[src/rtl/run_detect_sched.sv]
// Shares one run detector among N_CH serial streams.
// A round-robin arbiter grants one bit per cycle, which is scored against that channel's saved context.
module run_detect_sched #(
  parameter int N_CH    = 4,
  parameter int RUN_LEN = 3,
  parameter int CNT_W   = 2,
  parameter int CH_W    = 2
) (
  input  logic            clk,
  input  logic            reset,
  input  logic            enable,
  input  logic [N_CH-1:0] req_valid,
  input  logic [N_CH-1:0] req_bit,
  output logic [N_CH-1:0] req_ready,
  input  logic [N_CH-1:0] ch_clear,
  output logic            out_valid,
  output logic [CH_W-1:0] out_ch,
  output logic            out_bit,
  output logic            out_y,
  input  logic            out_ready
);

  localparam logic [1:0] IDLE = 2'd0;
  localparam logic [1:0] RUN  = 2'd1;
  localparam logic [1:0] HOLD = 2'd2;

  localparam logic [CNT_W-1:0] RUN_MAX  = CNT_W'(RUN_LEN);
  localparam logic [CH_W:0]    N_CH_EXT = (CH_W+1)'(N_CH);
  localparam logic [CH_W-1:0] LAST_CH  = CH_W'(N_CH - 1);

  logic [1:0]       state;
  logic [1:0]       state_nxt;
  logic [CH_W-1:0]  ptr;
  logic [CH_W-1:0]  ptr_nxt;
  logic [N_CH-1:0]  ctx_last;
  logic [CNT_W-1:0] ctx_cnt [N_CH];

  logic             grant_en;
  logic             xfer;
  logic [N_CH-1:0]  gnt;
  logic [CH_W-1:0]  gnt_idx;
  logic             gnt_bit;
  logic             cur_last;
  logic [CNT_W-1:0] cur_cnt;
  logic [CNT_W-1:0] new_cnt;
  logic             new_y;

  // Grants only flow in RUN while the output register can take a new result.
  assign grant_en  = (state == RUN) && enable && !reset && (!out_valid || out_ready);
  assign req_ready = gnt;

  // Round-robin search starting at ptr, first requesting channel wins.
  always_comb begin
    logic [CH_W:0]   sum;
    logic [CH_W-1:0] idx;
    logic            hit;
    gnt     = '0;
    gnt_idx = '0;
    xfer    = 1'b0;
    sum     = '0;
    idx     = '0;
    hit     = 1'b0;
    for (int i = 0; i < N_CH; i++) begin
      sum          = {1'b0, ptr} + (CH_W+1)'(i);
      sum          = (sum >= N_CH_EXT) ? (sum - N_CH_EXT) : sum;
      idx          = sum[CH_W-1:0];
      hit          = grant_en && !xfer && req_valid[idx];
      gnt[idx]     = hit;
      gnt_idx      = hit ? idx : gnt_idx;
      xfer         = xfer | hit;
    end
  end

  // A same-cycle clear makes the granted bit the first of a fresh run.
  always_comb begin
    gnt_bit  = req_bit[gnt_idx];
    cur_last = ctx_last[gnt_idx];
    cur_cnt  = ch_clear[gnt_idx] ? '0 : ctx_cnt[gnt_idx];
    if ((cur_cnt == '0) || (gnt_bit != cur_last)) begin
      new_cnt = CNT_W'(1);
    end else if (cur_cnt >= RUN_MAX) begin
      new_cnt = RUN_MAX;
    end else begin
      new_cnt = cur_cnt + CNT_W'(1);
    end
    new_y = (new_cnt == RUN_MAX);
  end

  // Pointer advances past the winner only when a bit is actually taken.
  always_comb begin
    if (xfer) begin
      ptr_nxt = (gnt_idx == LAST_CH) ? '0 : (gnt_idx + CH_W'(1));
    end else begin
      ptr_nxt = ptr;
    end
  end

  // Control FSM; dropping enable wins over a stall so IDLE can drain the output.
  always_comb begin
    case (state)
      IDLE: state_nxt = enable ? RUN : IDLE;
      RUN: begin
        if (!enable) begin
          state_nxt = IDLE;
        end else if (out_valid && !out_ready) begin
          state_nxt = HOLD;
        end else begin
          state_nxt = RUN;
        end
      end
      HOLD:    state_nxt = out_ready ? RUN : HOLD;
      default: state_nxt = IDLE;
    endcase
  end

  // State and arbitration pointer.
  always_ff @(posedge clk) begin
    if (reset) begin
      state <= IDLE;
      ptr   <= '0;
    end else begin
      state <= state_nxt;
      ptr   <= ptr_nxt;
    end
  end

  // Per-channel run contexts.
  always_ff @(posedge clk) begin
    if (reset) begin
      ctx_last <= '0;
      for (int c = 0; c < N_CH; c++) begin
        ctx_cnt[c] <= '0;
      end
    end else begin
      for (int c = 0; c < N_CH; c++) begin
        if (xfer && (gnt_idx == CH_W'(c))) begin
          ctx_last[c] <= gnt_bit;
          ctx_cnt[c]  <= new_cnt;
        end else if (ch_clear[c]) begin
          ctx_last[c] <= 1'b0;
          ctx_cnt[c]  <= '0;
        end else begin
          ctx_last[c] <= ctx_last[c];
          ctx_cnt[c]  <= ctx_cnt[c];
        end
      end
    end
  end

  // Result register, one cycle behind the transfer.
  always_ff @(posedge clk) begin
    if (reset) begin
      out_valid <= 1'b0;
      out_ch    <= '0;
      out_bit   <= 1'b0;
      out_y     <= 1'b0;
    end else if (xfer) begin
      out_valid <= 1'b1;
      out_ch    <= gnt_idx;
      out_bit   <= gnt_bit;
      out_y     <= new_y;
    end else if (out_valid && out_ready) begin
      out_valid <= 1'b0;
    end else begin
      out_valid <= out_valid;
    end
  end

endmodule

[config.mk]
export PLATFORM = ihp-sg13g2
export DESIGN_NAME = run_detect_sched
export DESIGN_NICKNAME = d
export VERILOG_FILES = /design/src/rtl/run_detect_sched.sv
export SDC_FILE = /design/constraint.sdc
export NUM_CORES = 1
export LEC_CHECK = 0
export ABC_CLOCK_PERIOD_IN_PS = 2200
export BUFFER_PORTS_ARGS = -buffer_cell sg13g2_buf_4
export CAP_MARGIN = 20
export CORE_MARGIN = 22
export CORE_UTILIZATION = 35
export CTS_CLUSTER_DIAMETER = 100
export DETAILED_ROUTE_END_ITERATION = 6
export GPL_TIMING_DRIVEN = 1
export REMOVE_ABC_BUFFERS = 1
export SYNTH_ARGS = -nofsm -noshare
export SYNTH_HDL_FRONTEND = slang
export SYNTH_SLANG_ARGS = --single-unit
[constraint.sdc]
create_clock -name clk -period 2.2 [get_ports clk]
set_clock_uncertainty 0.05 [all_clocks]
set_input_delay 0.11 -clock clk [delete_from_list [all_inputs] [get_ports clk]]
set_output_delay 0.11 -clock clk [all_outputs]
set_load 0.005 [all_outputs]
==> flow_summary.ini, run 1 <==
[status]
outcome = finished clean

[sta]
worstMarginPinSlew_ns = 0.2816
relSlewSlack_pct = 88.77
setup_tns_ns = 0
final-hold-violation-count = 0
fin_crit_sh_pct = 88.74
fmax_mhz = 512.2
setup_slack_ns = 0.2478
setup_viol = 0
drv_fanout = 0
rsz0062_at_grt = no
period_needed_ns = 1.952
slew_viol_final = 0
holdWs_ns = 0.02140

[setup_path]
crit_path_end_kind = register
start_kind = register
rrSetupSlack_ns = 0.25
critPathMaxStageDelay_ns = 0.29
crit_family = simple AND/OR/NAND/NOR gates
cp.depth = 10
cp_slowest_cell = nand3b_1
worstSetupPathType = reg2reg
cp.buffers_inverters = 2
cp_max_fo = 8
critPathArrivalTime_ns = 1.98
rr_worst_depth = 10
required_ns = 2.23
rr_startpoint = state[1]
r2r_end = ctx_cnt[0][0]
endpoint = ctx_cnt[0][0]
cp_cell_sequence = nor2b_2 -> and4_1 -> nand3b_1 -> inv_4 -> buf_1 -> and2_1 -> a221oi_1 -> xnor2_1 -> nand4_1 -> a21o_1
worstSetupStartpoint = state[1]

[hold_path]
hold_path_class = in2reg

[floorplanning]
die_w_um = 126.7
fp-row-count = 21
pin_count = 25
core_sq_um = 6554
taps = 0
die_h_um = 126.7
die_area_sq_um = 16050
initial_core_util_pct = 36.52

[finish]
final_cell_mix = buf_4, dfrbpq_1, tiehi, inv_1
final_layout_size_suffix_gt1_share_pct = 16.83
final_common_cell = buf_4
nets = 223
area_delta_synth_final_pct = 22.97
antennaDiodeCount = 0

[synthesis]
postSynthAreaPerCell_sq_um = 15.54
synthCells = 154
yosysSeqAreaShare_pct = 42.99
synth_flop_cell = dfrbpq_1
ys_ff_latch = 21
synth.distinct_cells = 32
yosys_warnings = 1
syn_area_sq_um = 2393

[drt]
drc = 0
final_antenna_net_count = 0
wl_um = 4589
routed_via_density = 5.769
drt_iter0_markers = 100
num_vias = 1200
wl_per_cell_um = 22.06
firstDrtPassIters = 4

[clock_tree]
clkTransAtPathRegs_ns = 0.05
cts_setup_buffers = 0
clk_latency_ns = 0.19
postCtsHoldBufs = 0
cts_tree = done
cts.sinks = 21
htreeDepth = 2
cts-resized-gates = 0
cts_buffer_depth = 2
cts_root_buffer = buf_4
cts_buffers = 5

[power]
pwr-share-comb_pct = 9.0
seq_power_share_pct = 67.7
swShare_pct = 16.73
internal_power_w = 0.0006428
clkPwrFrac_pct = 23.3
p_leak_nw = 234.3
p_sw_w = 0.0001292
power_density_nw_per_um2 = 262.4
vdd_drop_max_uv = 2622

[grt]
grt_pass1_vias = 1320
grt-ovfl-total = 0
grt_max_degree = 9
grt_usage_pct = 4.319
grt_antenna_before_repair = 0
grt_pass1_wl_um = 7603

[run]
drv_cap = 0

[placed_design]
post-place-ws_ns = 0.2863
hpwlAfterDp_um = 3742
gp_congestion = 0.4976
portBuffers = 24
layer usage:
metal / routed length (um) / share of wire (%) / global-route usage (%) / vias to the layer above
Metal3: 1952 / 43 / 6.573 / 20
Metal4: 121 / 2.6 / 0.05935 / 0
Metal1: - / - / - / 649
Metal5: 0 / 0 / 0 / -
Metal2: 2515 / 55 / 11.25 / 531
synthesized netlist by cell type, types with 5 or more instances:
cell type  number  area share, %
nor2_1         12            3.6
a21oi_1        12            4.5
a21o_1          9            4.8
o21ai_1         7            2.7
a22oi_1         6            2.7
mux2_1          6            4.5
nand2_1         5            1.5
nor4_1          7            3.2
nand2b_1        7            2.7
and2_1          5            1.9
dfrbpq_1       21             43
inv_1          16            3.6
a221oi_1        8            4.9
cell type report:
| type | instances | area [sq um] |
|---|---|---|
| Clock buffer | 5 | 72.58 |
| Clock inverter | 3 | 16.33 |
| Fill cell | 430 | 3611 |
| Inverter | 18 | 105.2 |
| Multi-Input combinational cell | 107 | 1145 |
| Sequential cell | 21 | 1029 |
| Tie cell | 21 | 152.4 |
| Timing Repair Buffer | 33 | 422.8 |
per-stage QoR:
stage                     area [sq um]  cells  utilization (%)  power (W)
after detailed placement          2838    199            43.30  0.0005975
after global routing              2943    208            44.91  0.0008022
after CTS                         2927    207            44.66  0.0007761
after floorplan                   2431    167                -  0.0005633
final                             2943    208            44.91  0.0007722
after global placement            2838    199            43.30  0.0005979
power by group through the flow:
stage / clock network (W) / registers (W) / logic [W]
after floorplan: 0 / 0.000529 / 0.0000341
after global placement: 0 / 0.000530 / 0.0000682
after detailed placement: 0 / 0.000530 / 0.0000679
after CTS: 0.000185 / 0.000523 / 0.0000682
after global routing: 0.000203 / 0.000522 / 0.0000770
final: 0.000180 / 0.000523 / 0.0000698
state kept, by name (all words and copies together) (netlist names):
register   cells
ptr            2
out_bit        1
state          2
out_ch         2
out_valid      1
ctx_cnt        8
out_y          1
ctx_last       4
how the worst min path moves through the flow:
stage,startpoint,to,slack [ns],depth (start not counted)
global route,reset,out_ch[1],0.009,2
finish,reset,out_ch[1],0.02,2
CTS,out_ready,state[1],0.01,2
floorplan,reset,ctx_last[0],0.11,1
global placement,out_ready,state[1],0.21,2
detailed placement,out_ready,state[1],0.21,2
cell families (layout without fill, tap and decap cells):
logic type | count (synthesis) | in the layout | synth area share [%]
AO/OA/AOI/OAI | 42 | 42 | 19.55
XOR/XNOR | 1 | 1 | 0.6066
buffers and inverters | 25 | 59 | 8.871
flip-flops | 21 | 21 | 42.99
multiplexers | 6 | 6 | 4.549
other | 1 | 21 | 0.3033
AND/OR/NAND/NOR | 58 | 58 | 23.13
Power figures use the tool's default switching activity.
==> inputs of run 2 (changes only) <==
Settings changed: BUFFER_PORTS_ARGS -buffer_cell sg13g2_buf_4 to -buffer_cell sg13g2_buf_2.
==> flow_summary.ini, run 2 (synthesis gave the netlist of run 1 again) <==
[sta]
rsz0062_at_grt = no
worstMarginPinSlew_ns = 0.3209
setup_tns_ns = 0
fin_crit_sh_pct = 85.65
final-hold-violation-count = 0
drv_fanout = 0
slew_viol_final = 0
setup_viol = 0
fmax_mhz = 530.7
period_needed_ns = 1.884
relSlewSlack_pct = 87.20

[finish]
final_common_cell = buf_2
fin_util_pct = 42.69
largest_reg_flops = 8
final_cell_mix = buf_2, dfrbpq_1, tiehi, inv_1
final_layout_size_suffix_gt1_share_pct = 17.39
regMostFlops = ctx_cnt
reg.largest.list = ctx_cnt (8), ctx_last (4)
area_delta_synth_final_pct = 16.91
nets = 222
nFillCells = 433
antennaDiodeCount = 0

[clock_tree]
postCtsHoldBufs = 0
cts_root_buffer = buf_4
cts_tree = done
cts.sinks = 21
htreeDepth = 2
cts-resized-gates = 0
cts_setup_buffers = 0
cts_buffers = 5
clkTransAtPathRegs_ns = 0.05
clk_latency_ns = 0.19
cts_buffer_depth = 2

[setup_path]
crit_path_end_kind = register
start_kind = register
critPathArrivalTime_ns = 1.91
cp_max_fo = 8
worstSetupPathType = reg2reg
required_ns = 2.23

[drt]
drc = 0
wl_um = 4786
drt_iter0_markers = 64
wl_per_cell_um = 23.12
firstDrtPassIters = 4
final_antenna_net_count = 0
num_vias = 1207
routed_via_density = 5.831

[grt]
grt_usage_pct = 4.383
grt-ovfl-total = 0
grt_max_degree = 9
grt_antenna_before_repair = 0
grt_pass1_vias = 1266
grt_pass1_wl_um = 7747

[floorplanning]
die_w_um = 126.7
fp-row-count = 21
taps = 0
pin_count = 25
die_area_sq_um = 16050
core_sq_um = 6554
initial_core_util_pct = 36.52
die_h_um = 126.7

[placed_design]
gp_congestion = 0.4649
portBuffers = 24
hpwlAfterDp_um = 3928

[power]
p_leak_nw = 241.9
p_total_w = 0.0007594
power_density_nw_per_um2 = 271.4
vdd_drop_max_uv = 1926

[run]
drv_cap = 0

[hold_path]
hold_path_class = in2reg

[status]
outcome = finished clean
run 2: area by class of cell:
type,instances,area (sq um),share of cell area [%]
tie cells,21,152.4,5.447
repair buffers,32,277.6,9.922
inverters,18,105.2,3.761
clock buffers,5,72.58,2.594
multi-input cells,107,1145,40.92
clock inverters,3,16.33,0.5837
flip-flops and latches,21,1029,36.77
run 2: power breakdown:
group          switching (W)  internal [W]
combinational      0.0000357     0.0000264
clock              0.0000861     0.0000878
sequential        0.00000225      0.000521
run 2: final timing paths:
kind | start | endpoint | slack (ns) | depth (start not counted)
worst max-delay path | ptr[1] | ctx_cnt[1][0] | 0.32 | 10
worst min-delay path | out_ready | state[1] | 0.02 | 2
worst max register to register | ptr[1] | ctx_cnt[1][0] | 0.32 | 10
worst min register to register | out_bit | out_bit | 0.26 | 2
run 2: routing by layer:
metal / GRT usage, % / vias to the layer above / routed length (um)
Metal5: 0 / - / 0
Metal4: 0.05935 / 0 / 153
Metal3: 6.461 / 25 / 1968
Metal2: 11.69 / 536 / 2664
Metal1: - / 646 / -
run 2: worst max-delay path: stages (launching register included):
cell and delay (ns):
dfrbpq_1 0.27, buf_2 0.14, nand2_2 0.05, a221oi_1 0.14, nor2_1 0.08, buf_1 0.16
mux2_1 0.16, a221oi_1 0.15, xnor2_1 0.16, nand4_1 0.24, a21o_1 0.16
run 2: metrics by stage:
| step | cell area, sq um | setup WS [ns] | hold slack [ns] | instances |
|---|---|---|---|---|
| 2_1_floorplan | 2431 | 0.5037 | 0.1127 | 167 |
| 3_3_place_gp | 2709 | 0.3501 | 0.2102 | 199 |
| 3_5_place_dp | 2709 | 0.3083 | 0.2109 | 199 |
| 4_1_cts | 2798 | 0.2944 | 0.009983 | 207 |
| 5_1_grt | 2798 | 0.1376 | 0.02271 | 207 |
| 6_report | 2798 | 0.3157 | 0.01616 | 207 |
==> inputs of run 3 (changes only) <==
--- a/config.mk
+++ b/config.mk
@@ -12,2 +12,3 @@
 export CORE_UTILIZATION = 35
+export CTS_BUF_LIST = sg13g2_buf_8
 export CTS_CLUSTER_DIAMETER = 100
==> constraint.sdc (replaced) <==
create_clock -name clk -period 2.2 [get_ports clk]
set_clock_uncertainty 0.05 [all_clocks]
set_input_delay 0.33 -clock clk [delete_from_list [all_inputs] [get_ports clk]]
set_output_delay 0.33 -clock clk [all_outputs]
set_load 0.005 [all_outputs]
==> flow_summary.ini, run 3 (synthesis gave the netlist of run 1 again) <==
[clock_tree]
cts_buffers = 5
cts.sinks = 21
cts_root_buffer = buf_8
postCtsHoldBufs = 0
clk_latency_ns = 0.14
cts_tree = done
cts_buffer_depth = 2
cts-resized-gates = 0
clkTransAtPathRegs_ns = 0.03
cts_setup_buffers = 0
htreeDepth = 2

[power]
pwr-share-comb_pct = 7.3
clkPwrFrac_pct = 31.9
p_sw_w = 0.0001415
vdd_drop_max_uv = 1028
p_leak_nw = 242.1
seq_power_share_pct = 60.8
internal_power_w = 0.0007212
swShare_pct = 16.39
power_density_nw_per_um2 = 302.9

[finish]
area_delta_synth_final_pct = 19.03
final_common_cell = buf_2
final_layout_size_suffix_gt1_share_pct = 16.83
final_cell_mix = buf_2, dfrbpq_1, tiehi, inv_1
nets = 223
largest_reg_flops = 8
regMostFlops = ctx_cnt
reg.largest.list = ctx_cnt (8), ctx_last (4)
stdcell_count = 208
antennaDiodeCount = 0
fin_area_sq_um = 2849

[setup_path]
worstSetupPathType = in2reg
critPathMaxStageDelay_ns = 0.24
cp_max_fo = 6
critPathArrivalTime_ns = 1.89
required_ns = 2.17
rrSetupSlack_ns = 0.39
start_kind = input port
crit_path_end_kind = register
cp_slowest_cell = nor2_1
cp_cell_sequence = buf_2 -> nor2b_1 -> a221oi_1 -> nor2_1 -> mux2_1 -> a221oi_1 -> xnor2_1 -> nand4_1 -> a21o_1
cpMostUsedCell = a221oi_1

[floorplanning]
core_sq_um = 6554
fp-row-count = 21
initial_core_util_pct = 36.52
die_h_um = 126.7
die_w_um = 126.7
pin_count = 25
taps = 0
die_area_sq_um = 16050

[sta]
relSlewSlack_pct = 86.95
fin_crit_sh_pct = 87.22
final-hold-violation-count = 0
setup_viol = 0
worstMarginPinSlew_ns = 0.3273
rsz0062_at_grt = no
holdWs_ns = 0.2569
slew_viol_final = 0
setup_slack_ns = 0.2811
fmax_mhz = 521.1
setup_tns_ns = 0
period_needed_ns = 1.919
drv_fanout = 0

[grt]
grt-ovfl-total = 0
grt_pass1_wl_um = 7466
grt_max_degree = 9
grt_usage_pct = 4.255
grt_antenna_before_repair = 0
grt_pass1_vias = 1234

[drt]
final_antenna_net_count = 0
wl_um = 4638
num_vias = 1173
drt_iter0_markers = 75
routed_via_density = 5.639
firstDrtPassIters = 4
wl_per_cell_um = 22.30
drc = 0

[status]
outcome = finished clean

[placed_design]
hpwlAfterDp_um = 3742
post-place-ws_ns = 0.1572
portBuffers = 24
gp_congestion = 0.4655
place.detailed.instances = 200
dpl-instance-area_sq_um = 2714

[hold_path]
hold_path_class = reg2reg

[run]
drv_cap = 0
run 3: worst paths after layout:
check	start	endpoint	depth (start not counted)
min	out_y	out_y	2
min reg2reg	out_y	out_y	2
max	req_valid[2]	ctx_cnt[2][0]	9
max reg2reg	ptr[0]	ctx_cnt[2][0]	8
run 3: layer usage:
layer	GRT usage (%)	vias to the layer above	wire length, um
Metal1	-	654	-
Metal2	11.16	499	2590
Metal4	0.2374	0	112
Metal3	6.282	20	1934
Metal5	0	-	0
run 3: final cells by class:
class,count,area [sq um]
clock inverters,3,16.33
multi-input cells,107,1145
fillers,413,3705
clock buffers,5,117.9
tie cells,21,152.4
flip-flops and latches,21,1029
inverters,18,105.2
repair buffers,33,283.0
run 3: critical path, delay by kind of cell:
kind | cells | cell delay [ns]
AND/OR/NAND/NOR | 3 | 0.61
multiplexers | 1 | 0.23
AO/OA/AOI/OAI | 3 | 0.47
XOR/XNOR | 1 | 0.18
buffers and inverters | 1 | 0.09
run 3: power groups by stage:
| stage | combinational (W) | sequential [W] | clock (W) |
|---|---|---|---|
| after global placement | 0.0000619 | 0.000530 | 0 |
| final | 0.0000629 | 0.000525 | 0.000275 |
| after CTS | 0.0000617 | 0.000525 | 0.000282 |
| after global routing | 0.0000697 | 0.000525 | 0.000298 |
| after floorplan | 0.0000341 | 0.000529 | 0 |
| after detailed placement | 0.0000615 | 0.000530 | 0 |
run 3: per-stage QoR:
| step | total power [W] | util, % |
|---|---|---|
| 3_3_place_gp | 0.0005914 | 41.42 |
| 6_report | 0.0008629 | 43.47 |
| 5_1_grt | 0.0008930 | 43.47 |
| 4_1_cts | 0.0008685 | 43.47 |
| 2_1_floorplan | 0.0005633 | - |
| 3_5_place_dp | 0.0005911 | 41.42 |
